### src/rtl/mod_storedata.sv
`default_nettype none
// ============================================================================
// mod_storedata : RV32I store formatter + in-order write buffer (req/ack drain)
// Rev 1.0
// ============================================================================
module mod_storedata #(
  parameter int DEPTH = 2
) (
  input  logic        clk,
  input  logic        rst,
  input  logic        st_valid,
  output logic        st_ready,
  input  logic [31:0] st_addr,
  input  logic [31:0] st_data,
  input  logic [2:0]  st_funct3,
  output logic        mem_req,
  output logic [31:0] mem_addr,
  output logic [31:0] mem_wdata,
  output logic [3:0]  mem_be,
  input  logic        mem_ack,
  output logic        st_err,
  output logic [31:0] st_err_addr,
  output logic        empty
);

  localparam int PTR_W = (DEPTH > 1) ? $clog2(DEPTH) : 1;
  localparam int CNT_W = $clog2(DEPTH + 1);
  localparam int ENT_W = 30 + 32 + 4;

  localparam logic [2:0] F3_SB = 3'b000;
  localparam logic [2:0] F3_SH = 3'b001;
  localparam logic [2:0] F3_SW = 3'b010;

  localparam logic [CNT_W-1:0] CNT_FULL = CNT_W'(DEPTH);
  localparam logic [CNT_W-1:0] CNT_ONE  = CNT_W'(1);

  logic [PTR_W-1:0] wr_ptr_q, wr_ptr_d;
  logic [PTR_W-1:0] rd_ptr_q, rd_ptr_d;
  logic [CNT_W-1:0] count_q,  count_d;
  logic             st_err_q, st_err_d;
  logic [31:0]      st_err_addr_q, st_err_addr_d;
  logic [ENT_W-1:0] entry_q [DEPTH];
  logic [ENT_W-1:0] entry_d [DEPTH];

  logic             w_accept;
  logic             w_legal;
  logic             w_push;
  logic             w_pop;
  logic [3:0]       w_be;
  logic [31:0]      w_wdata;
  logic [ENT_W-1:0] w_new_entry;
  logic [ENT_W-1:0] w_head;

  assign st_ready = !rst && (count_q != CNT_FULL);
  assign w_accept = st_valid && st_ready;

  always_comb begin
    w_legal = 1'b0;
    w_be    = 4'b0000;
    w_wdata = 32'h0;
    case (st_funct3)
      F3_SB: begin
        w_legal = 1'b1;
        w_be    = 4'b0001 << st_addr[1:0];
        w_wdata = {4{st_data[7:0]}};
      end
      F3_SH: begin
        w_legal = !st_addr[0];
        w_be    = st_addr[1] ? 4'b1100 : 4'b0011;
        w_wdata = {2{st_data[15:0]}};
      end
      F3_SW: begin
        w_legal = (st_addr[1:0] == 2'b00);
        w_be    = 4'b1111;
        w_wdata = st_data;
      end
      default: begin
        w_legal = 1'b0;
      end
    endcase
  end

  assign w_push      = w_accept && w_legal;
  assign w_pop       = mem_req && mem_ack;
  assign w_new_entry = {st_addr[31:2], w_wdata, w_be};

  always_comb begin
    wr_ptr_d      = w_push ? wr_ptr_q + PTR_W'(1) : wr_ptr_q;
    rd_ptr_d      = w_pop  ? rd_ptr_q + PTR_W'(1) : rd_ptr_q;
    count_d       = count_q;
    if (w_push && !w_pop) begin
      count_d = count_q + CNT_ONE;
    end else if (!w_push && w_pop) begin
      count_d = count_q - CNT_ONE;
    end
    // Faulting stores complete the handshake but only raise the error pulse.
    st_err_d      = w_accept && !w_legal;
    st_err_addr_d = st_err_d ? st_addr : st_err_addr_q;
  end

  for (genvar i = 0; i < DEPTH; i++) begin : g_entry
    always_comb begin
      entry_d[i] = (w_push && (wr_ptr_q == PTR_W'(i))) ? w_new_entry : entry_q[i];
    end

    always_ff @(posedge clk) begin
      if (rst) begin
        entry_q[i] <= '0;
      end else begin
        entry_q[i] <= entry_d[i];
      end
    end
  end

  always_ff @(posedge clk) begin
    if (rst) begin
      wr_ptr_q      <= '0;
      rd_ptr_q      <= '0;
      count_q       <= '0;
      st_err_q      <= 1'b0;
      st_err_addr_q <= 32'h0;
    end else begin
      wr_ptr_q      <= wr_ptr_d;
      rd_ptr_q      <= rd_ptr_d;
      count_q       <= count_d;
      st_err_q      <= st_err_d;
      st_err_addr_q <= st_err_addr_d;
    end
  end

  // Head fields read straight from entry flops; zeroed when nothing is pending.
  assign w_head      = entry_q[rd_ptr_q];
  assign mem_req     = (count_q != '0);
  assign mem_addr    = mem_req ? {w_head[ENT_W-1:36], 2'b00} : 32'h0;
  assign mem_wdata   = mem_req ? w_head[35:4] : 32'h0;
  assign mem_be      = mem_req ? w_head[3:0] : 4'b0000;
  assign empty       = (count_q == '0);
  assign st_err      = st_err_q;
  assign st_err_addr = st_err_addr_q;

endmodule
`default_nettype wire

### config.mk
export PLATFORM = asap7
export DESIGN_NAME = mod_storedata
export DESIGN_NICKNAME = d
export VERILOG_FILES = /design/src/rtl/mod_storedata.sv
export SDC_FILE = /design/constraint.sdc
export NUM_CORES = 1
export LEC_CHECK = 0
export BUFFER_PORTS_ARGS = -buffer_cell BUFx2_ASAP7_75t_R
export CAP_MARGIN = 10
export CORE_MARGIN = 3
export CORE_UTILIZATION = 45
export CORNER = BC
export CTS_BUF_LIST = BUFx8_ASAP7_75t_R
export CTS_CLUSTER_DIAMETER = 40
export CTS_CLUSTER_SIZE = 24
export DETAILED_ROUTE_END_ITERATION = 7
export GPL_ROUTABILITY_DRIVEN = 0
export PLACE_DENSITY_LB_ADDON = 0.15
export SYNTH_ARGS = -nofsm -noshare
export SYNTH_HDL_FRONTEND = slang
export SYNTH_SLANG_ARGS = --single-unit
### constraint.sdc
# times in ps, capacitances in fF
create_clock -name clk -period 580 [get_ports clk]
set_input_delay 29 -clock clk [delete_from_list [all_inputs] [get_ports clk]]
set_output_delay 29 -clock clk [all_outputs]
set_load 1 [all_outputs]
## Word level (Yosys, flattened, before mapping)

Memories as Yosys holds them, arrays and structs flattened. A register that Yosys moved wholly into a read port is not among the register bits.
Cells that the tools add are included.

- Output and inout bits: 104
- RAM bits: 132
- Register bits after elaboration: 37
- Latch bits: 0
- Memories: 1
- Input port bits: 71
- Memory bits (read-only): 0
- Word-level logic and storage cells: 58

- Multipliers: 0
- Divide/modulo/power cells: 0
- Multiplexer cells: 18
- Shift-type cells: 1
- Order comparisons: 0
- Reductions and logical operators: 21
- Eq/ne operators: 5
- Bitwise logic cells: 3
- $add $sub $neg: 4

Memory list:

| memory | words | width | rd ports | clocked after Yosys merged registers in | write ports | RTL line | text |
|---|---|---|---|---|---|---|---|
| entry_q | 2 | 66 | 1 | 1 | 2 | 42 | `logic [ENT_W-1:0] entry_q [DEPTH];` |

Operators with widths:

| operator | number |
|---|---|
| $mux W66 | 4 |
| $pmux W32 S3 | 1 |
| $mux W32 | 2 |
| $pmux W4 S3 | 1 |
| $logic_and A1 B1 Y1 | 9 |
| $mux W4 | 2 |
| $logic_not A1 Y1 | 5 |
| $mux W1 | 5 |
| $logic_not A2 Y1 | 2 |
| $mux W2 | 2 |
| $reduce_and A2 Y1 | 2 |
| $reduce_bool A2 Y1 | 2 |
| $shl A1 B2 Y4 const A | 1 |
| $eq A3 B1 Y1 const B | 1 |
| $eq A3 B2 Y1 const B | 1 |
| $logic_not A3 Y1 | 1 |
| $pmux W1 S3 | 1 |
| $add A1 B1 Y1 const B | 2 |
| $add A2 B1 Y2 const B | 1 |
| $ne A1 B1 Y1 const B | 2 |
| $ne A2 B2 Y1 const B | 1 |
| $or A1 B1 Y1 | 2 |
| $sub A2 B1 Y2 const B | 1 |
| $not A1 Y1 | 1 |

## Depth between registers and ports, before layout

Gate-level depths: netlist (run 1).

- Depth after elaboration: 8
- Gate-level depth with buffers: 8
- Gate-level depth less buffers: 4

## Worst setup path before layout (run 1)

No wires, ideal clock.

- Kind: flip-flop to flip-flop
- Start point: register count_q[1]
- End point: memory entry_q[0][18] (netlist name)
- Cell stages (with the launch flop): 7
- Buffers on the path: 2
- Library setup time: 15.1 ps
- Data arrival time: 175.8 ps
- Slack: 389.0 ps
- Period minus slack after synthesis: 191.0 ps
- Required time: 564.9 ps
- Cells stage by stage: DFFHQNx1 -> INVx1 -> AO211x2 -> BUFx2 -> BUFx2 -> OA31x2 -> AO31x2

RTL lines:

| what | RTL line | text |
|---|---|---|
| start: declaration | 39 | `logic [CNT_W-1:0] count_q, count_d;` |
| start signal: assignment | 125 | `count_q <= count_d;` |
| end: declaration | 42 |  |

## Worst setup path in the final report (run 1)

- Start point: input rst
- End point: register st_err_addr_q[14] (netlist: st_err_addr[14])

- Word-level cells in the longest chain between the ends: 4

Ends and longest elaborated chain:

| what | RTL line | text |
|---|---|---|
| start: declaration | 10 | `input logic rst,` |
| $logic_not A1 Y1 | 54 | `assign st_ready = !rst && (count_q != CNT_FULL);` |
| $logic_and A1 B1 Y1 | 54 |  |
| $logic_and A1 B1 Y1 | 55 | `assign w_accept = st_valid && st_ready;` |
| $logic_and A1 B1 Y1 | 97 | `st_err_d = w_accept && !w_legal;` |
| end signal: assignment | 127 | `st_err_addr_q <= st_err_addr_d;` |
| end: declaration | 41 | `logic [31:0] st_err_addr_q, st_err_addr_d;` |

Several ways; a longest one is shown, not always the timed one.
A chain may end at the register's enable or synchronous reset.

==> flow_summary.ini, run 1 <==
[grt]
grt_pass1_wl_mm = 5.49
grt_use_total = 0.0770
grt_max_degree = 89
grt_pass1_vias = 9441
gr-total-overflow = 0

[clock_network]
cts_tree = done
cts_inserted_buffers = 17
cts-root-buf = BUFx8
path_clk_slew_ps = 15
htree_levels = 4
clkSinkCount = 170
clk_latency_ps = 50
cts_buffer_depth = 2
post-cts-setup-buffers = 0

[synth]
ys.flop_type = DFFHQNx1
yosysTopAreaCell = DFFHQNx1
synth_area_per_cell_um2 = 0.130
netlist_area_um2 = 143
synthTopCellsByCount = DFFHQNx1 (170), NOR2x1 (134), AO21x1 (113), INVx1 (110)
seq_area_frac_synth = 0.346
synth.most_common_cell = DFFHQNx1
synth_top_area_frac = 0.346
yosysWarnings = 1
synthTopCellsByArea = DFFHQNx1 (35%), NOR2x1 (8.2%), OA211x2 (8.1%)
yosysUniqueCellTypes = 32
syn_inst = 1098
synth_seq_cells = 170
synth-async-reset-ratio = 0

[final_layout]
diodes = 0
fin_nets = 1278
fillers = 1687
area_growth_syn_to_layout_pct = 11.1
layout-drive-gt1-share = 0.415

[sta]
slew_viol_final = 0
final.period_utilization = 0.748
finalCriticalPeriod_ps = 434
max_slew.worst_pin.slew_ps = 247
whs_ps = 4.23
skew_ps = 3.65
finalHoldViolCount = 0
setup_ws_ps = 146
setup_viol = 0
rsz0062_at_grt = false
fin_setup_tns_ps = 0
slew_headroom = 0.227
fmax_ghz = 2.31

[worst_setup_path]
start_kind = primary input
rr_worst_depth = 4
arrival_ps = 473
worstSetupPathType = in -> reg
worstPathMaxFanout = 57
cpMostUsedCell = OA211x2
endpoint_kind = flop
cp.required_ps = 620
path_cells = BUFx4 -> INVx2 -> OA211x2 -> NAND2x1 -> OA211x2
slowest_stage = NAND2x1
slowest_delay_ps = 108

[detailed_routing]
first_pass_iters = 4
drc = 0
vias = 10403
viasPerCell = 7.71
routed_wl_mm = 3.76
wire_per_inst_um = 2.78
detail-route-antenna-nets = 0
drtIter0Drc = 213

[floorplan]
die_height_um = 23.8
core_area_um2 = 312
ios = 175
die_w_um = 23.8
start_util = 0.459
rows = 65
die_area_um2 = 568

[placement]
port_buffers = 172
pre_cts_slack_ps = 139
dpl.hpwl_mm = 2.46

[power]
p_leak_uw = 0.0978
power_uw = 972
peakVddDrop_mv = 2.16
cellPowerDensity_nw_per_um2 = 6110

[hold_path]
worstHoldPathCells = 2
hp-class = in -> reg

[status]
status = complete, no violations

[run]
cap_violations = 0
layout by cell type, fill, tap and decap left out, types with 4 or more instances in the layout:
master	Yosys	routed
OA31x2	52	52
OA21x2	9	9
AO21x1	113	112
AND3x1	7	7
INVx1	110	109
AO21x2	40	41
NAND2x1	69	69
AO32x1	7	7
DFFHQNx1	170	168
CKINVDCx6p67	0	4
NOR2x1	134	134
OA211x2	99	99
BUFx3	13	7
BUFx8	0	17
AND4x1	79	79
AO31x2	32	32
BUFx2	99	202
AO22x1	16	16
AND2x2	20	20
through the flow:
step           std cells  utilization  cell area (µm²)
3_3_place_gp        1286        0.481              150
6_report            1350        0.510              159
5_1_grt             1350        0.510              159
2_1_floorplan       1099            -              143
4_1_cts             1350        0.510              159
3_5_place_dp        1287        0.482              150
worst paths after layout:
| check | startpoint | endpoint | slack, ps |
|---|---|---|---|
| hold reg to reg | rd_ptr_q | flop | 51 |
| setup / recovery | rst | st_err_addr[14] | 146 |
| setup reg to reg | count_q[0] | entry_q[0][19] | 276 |
| hold / removal | st_addr[1] | st_err_addr[1] | 4 |
cell families after synthesis:
kind of cell | after synthesis | share of synthesized area
compound gates | 374 | 0.343
simple gates | 317 | 0.203
buf+inv | 236 | 0.108
flops | 170 | 0.346
other cells | 1 | 0.000306
worst max-delay path, delay by kind of cell:
| family | cells | cell delay, ps |
|---|---|---|
| AO/OA/AOI/OAI | 2 | 140 |
| buffers and inverters | 2 | 110 |
| AND/OR/NAND/NOR | 1 | 108 |
layer usage:
| layer | GRT usage | vias up | share of wire | wire length, µm |
|---|---|---|---|---|
| M1 | - | 4053 | - | - |
| M2 | 0.164 | 5715 | 0.38 | 1430 |
| M3 | 0.147 | 528 | 0.46 | 1710 |
| M4 | 0.0419 | 107 | 0.12 | 450 |
| M5 | 0.0229 | 0 | 0.044 | 167 |
| M6 | 0 | 0 | 0 | 0 |
| M7 | 0 | - | 0 | 0 |
timing repair:
action                     in CTS  in global routing
resized for setup               0                  0
setup endpoints to repair       0                  0
hold buffers                   31                  0
hold endpoints to repair       54                  0
where the power goes:
group / switching [µW] / internal (µW) / total, µW
Clock: 207 / 158 / 365
Sequential: 9.24 / 458 / 467
Combinational: 82.0 / 57.4 / 139
Total: 298 / 673 / 972
flip-flops by register name (all words and copies together) (netlist names), named ones only:
name         flops
count_q          2
entry_q        132
rd_ptr_q         1
st_err           1
st_err_addr     32
wr_ptr_q         1
cell type report:
| class | count | area [µm²] | area share |
|---|---|---|---|
| clock buffer | 17 | 2.97 | 0.0187 |
| inverter | 111 | 4.88 | 0.0307 |
| sequential | 170 | 49.6 | 0.312 |
| multi-input combinational | 691 | 78.0 | 0.491 |
| tap | 130 | 3.79 | 0.0239 |
| timing repair buffer | 214 | 16.1 | 0.101 |
| clock inverter | 15 | 3.46 | 0.0217 |
| tie | 2 | 0.0875 | 0.000550 |
Note: power is estimated with default switching activity, not from simulation.
==> run 2: changes to the inputs <==
==> constraint.sdc (replaced) <==
# times in ps, capacitances in fF
create_clock -name clk -period 380 [get_ports clk]
set_input_delay 19 -clock clk [delete_from_list [all_inputs] [get_ports clk]]
set_output_delay 19 -clock clk [all_outputs]
set_load 1 [all_outputs]
==> flow_summary.ini, run 2 (synthesis gave the netlist of run 1 again) <==
[status]
status = complete, no violations

[final_layout]
most-common-layout-cells = BUFx2 (229), DFFHQNx1 (168), NOR2x1 (134)
fin_nets = 1315
largest_register_ffs = 132
layout-drive-gt1-share = 0.432
fillers = 1678
largest-register = entry_q
diodes = 0
final_common_cell = BUFx2
area_growth_syn_to_layout_pct = 12.1

[worst_setup_path]
worstSetupPathType = reg -> out
arrival_ps = 253
worstPathMaxFanout = 39
start_kind = flop
endpoint_kind = output port
cp.required_ps = 361

[floorplan]
die_area_um2 = 568
rows = 65
core_area_um2 = 312
ios = 175
start_util = 0.459
die_w_um = 23.8
die_height_um = 23.8

[sta]
final.period_utilization = 0.717
finalHoldViolCount = 0
rsz0062_at_grt = false
fin_setup_tns_ps = 0
finalCriticalPeriod_ps = 272
slew_headroom = 0.289
max_slew.worst_pin.slew_ps = 227
skew_ps = 2.71
setup_viol = 0
slew_viol_final = 0
fmax_ghz = 3.67

[detailed_routing]
vias = 10483
viasPerCell = 7.56
detail-route-antenna-nets = 0
first_pass_iters = 4
wire_per_inst_um = 2.67
drtIter0Drc = 182
drc = 0
routed_wl_mm = 3.70

[power]
p_sw_uw = 429
power_uw = 1460
peakVddDrop_mv = 3.12
clockPowerShare = 0.362
p_seq_frac = 0.488
p_leak_uw = 0.0999
power_frac_comb = 0.150
cellPowerDensity_nw_per_um2 = 9110
swShare = 0.294
p_int_uw = 1030

[clock_network]
cts_tree = done
clkSinkCount = 170
cts_buffer_depth = 2
htree_levels = 4
cts-root-buf = BUFx8
path_clk_slew_ps = 17
clk_latency_ps = 49
cts_resized = 0
cts_inserted_buffers = 17

[grt]
gr-total-overflow = 0
grt_pass1_wl_mm = 5.48
grt_use_total = 0.0768
grt_pass1_vias = 9550
grt_max_degree = 84

[placement]
dpl.hpwl_mm = 2.46
port_buffers = 172

[hold_path]
hp-class = in -> reg

[run]
cap_violations = 0
## run 2: cell types whose count changed in the layout (fill, tap and decap cells not counted), sizes merged
cell	before	now
BUF	231	269
CKINVDC	8	3
INV	118	121
## run 2: repair_timing
item,in CTS,in global routing
hold buffers,57,1
setup buffers,0,0
hold endpoints to repair,124,1
endpoints found under the setup margin,0,0
## run 2: worst paths after layout
check / startpoint / to / slack [ps] / depth (start not counted)
worst max-delay path: flop / mem_addr[27] / 108 / 4
worst max register to register: wr_ptr_q / entry_q[1][27] / 122 / 5
worst min-delay path: st_addr[10] / st_err_addr[10] / 3 / 3
worst min register to register: rd_ptr_q / flop / 50 / 2
## run 2: power groups by stage
stage	Clock [µW]	Combinational (µW)	Sequential, µW
4_1_cts	534	220	714
6_report	529	219	713
2_1_floorplan	0	170	732
5_1_grt	555	230	713
3_3_place_gp	0	206	736
3_5_place_dp	0	206	736
## run 2: through the flow
stage / worst slack [ps] / utilization / area, µm² / hold WS [ps] / std cells
2_1_floorplan: 189 / - / 143 / 30.1 / 1099
3_3_place_gp: 113 / 0.485 / 151 / 43.6 / 1297
3_5_place_dp: 110 / 0.485 / 151 / 43.9 / 1297
4_1_cts: 113 / 0.514 / 160 / 0.0913 / 1385
5_1_grt: 95.9 / 0.515 / 160 / 0.720 / 1386
6_report: 108 / 0.515 / 160 / 2.85 / 1386
## run 2: final cells by class
class	instances	area, µm²	area share
repair buffers	251	18.9	0.118
multi-input cells	691	78.0	0.486
tie cells	2	0.0875	0.000545
flip-flops and latches	170	49.6	0.309
clock inverters	13	1.97	0.0123
inverters	111	4.88	0.0304
clock buffers	18	3.15	0.0196
well taps	130	3.79	0.0236
## run 2: routing by layer
layer / vias to the layer above / wire length, µm / part of all wire / global-route usage
M3: 504 / 1700 / 0.46 / 0.148
M4: 111 / 436 / 0.12 / 0.0390
M6: 0 / 0 / 0 / 0
M1: 4126 / - / - / -
M2: 5742 / 1400 / 0.38 / 0.165
M5: 0 / 153 / 0.041 / 0.0217
M7: - / 0 / 0 / 0
## run 2: worst max-delay path: stages, from the launching register on
cell,delay [ps]
DFFHQNx3,85
BUFx3,43
NAND2x1,8
OA211x2,29
BUFx2,15
==> run 3: changes to the inputs <==
==> constraint.sdc (replaced) <==
# times in ps, capacitances in fF
create_clock -name clk -period 230 [get_ports clk]
set_input_delay 11.5 -clock clk [delete_from_list [all_inputs] [get_ports clk]]
set_output_delay 11.5 -clock clk [all_outputs]
set_load 1 [all_outputs]
==> flow_summary.ini, run 3 (synthesis gave the netlist of run 1 again) <==
[floorplan]
ios = 175
die_w_um = 23.8
core_area_um2 = 312
rows = 65
start_util = 0.459
die_height_um = 23.8
die_area_um2 = 568

[detailed_routing]
routed_wl_mm = 3.82
drtIter0Drc = 277
wl_m3_mm = 1.74
vias = 10971
m4_length_um = 454
wire_per_inst_um = 2.65
first_pass_iters = 4
viasPerCell = 7.62
drc = 0
detail-route-antenna-nets = 0
drt-m2-wl_mm = 1.46

[clock_network]
path_clk_slew_ps = 14
htree_levels = 4
post-cts-setup-buffers = 0
cts-root-buf = BUFx8
cts_inserted_buffers = 17
cts_buffer_depth = 2
cts_tree = done
clkSinkCount = 170
clk_latency_ps = 49

[sta]
finalHoldViolCount = 0
setup_viol = 0
slew_headroom = 0.556
final.period_utilization = 0.975
whs_ps = 4.34
fin_setup_tns_ps = 0
finalCriticalPeriod_ps = 224
slew_viol_final = 0
rsz0062_at_grt = false
fmax_ghz = 4.46
max_slew.worst_pin.slew_ps = 142
skew_ps = 2.56

[grt]
grt_pass1_wl_mm = 5.65
grt_use_total = 0.0788
grt_max_degree = 84
grt_pass1_vias = 9895
gr-total-overflow = 0

[worst_setup_path]
endpoint_kind = output port
worstPathMaxFanout = 72
start_kind = flop
cp.required_ps = 219
rrSetupSlack_ps = 21
worstSetupPathType = reg -> out
arrival_ps = 213

[power]
clockPowerShare = 0.362
power_frac_comb = 0.161
peakVddDrop_mv = 5.46
cellPowerDensity_nw_per_um2 = 14900
p_int_uw = 1760
p_leak_uw = 0.105
p_sw_uw = 703
p_seq_frac = 0.477
swShare = 0.286

[run]
cap_violations = 0

[final_layout]
most-common-layout-cells = BUFx2 (273), DFFHQNx1 (167), NOR2x1 (134)
largest_register_ffs = 132
finalNonFillerCells = 1439
largest-register = entry_q
layout-drive-gt1-share = 0.455
fin_nets = 1367
final_common_cell = BUFx2
fillers = 1727
diodes = 0
area_growth_syn_to_layout_pct = 15.5

[placement]
dpl.cell_count = 1305
dpl.hpwl_mm = 2.50
port_buffers = 172

[status]
status = complete, no violations

[hold_path]
hp-class = in -> reg
[run 3: cell count changes in the layout (fill, tap and decap cells not counted), sizes merged]
cell / previous run / this run
BUF: 269 / 323
CKINVDC: 3 / 0
INV: 121 / 123
[run 3: layout make-up]
class | instances | area (µm²) | area share
sequential | 170 | 49.6 | 0.300
clock buffer | 20 | 3.50 | 0.0212
clock inverter | 12 | 1.12 | 0.00679
timing repair buffer | 303 | 24.2 | 0.146
tap | 130 | 3.79 | 0.0229
inverter | 111 | 4.88 | 0.0296
tie | 2 | 0.0875 | 0.000529
multi-input combinational | 691 | 78.0 | 0.472
[run 3: worst max-delay path, cell delays in order, from the launching register on]
cell and delay, ps:
DFFHQNx3 51, BUFx8 36, OA211x2 40, BUFx2 16
[run 3: final timing paths]
| path | from | to | cells past startpoint |
|---|---|---|---|
| worst max-delay path | flop | mem_wdata[16] | 3 |
| worst min-delay path | st_data[2] | entry_q[0][6] | 4 |
| worst min register to register | rd_ptr_q | flop | 2 |
| worst max register to register | count_q[0] | st_err_addr[26] | 5 |
[run 3: timing repair]
item,in CTS,in global routing
endpoints found under the setup margin,0,79
hold buffers,102,0
hold endpoints to repair,157,0
resized for setup,0,3
[run 3: power by group through the flow]
| stage | sequential (µW) | combinational [µW] | clock [µW] |
|---|---|---|---|
| after global routing | 1170 | 416 | 929 |
| after detailed placement | 1210 | 358 | 0 |
| after floorplan | 1210 | 281 | 0 |
| after global placement | 1210 | 357 | 0 |
| final | 1170 | 397 | 890 |
| after CTS | 1170 | 397 | 895 |
[run 3: metrics by stage]
step	util	cell area, µm²	power (µW)	setup WS (ps)
after detailed placement	0.491	153	1570	24.9
after global placement	0.491	153	1570	26.3
final	0.530	165	2460	5.84
after global routing	0.530	165	2520	0.0400
after floorplan	-	143	1490	39.0
after CTS	0.530	165	2470	1.26
[run 3: metal layers]
metal  track usage  up-vias  share of wire
M1               -     4231              -
M2           0.174     6001           0.38
M3           0.150      625           0.46
M4          0.0377      114           0.12
M5          0.0228        0          0.043
M6               0        0              0
M7               0        -              0
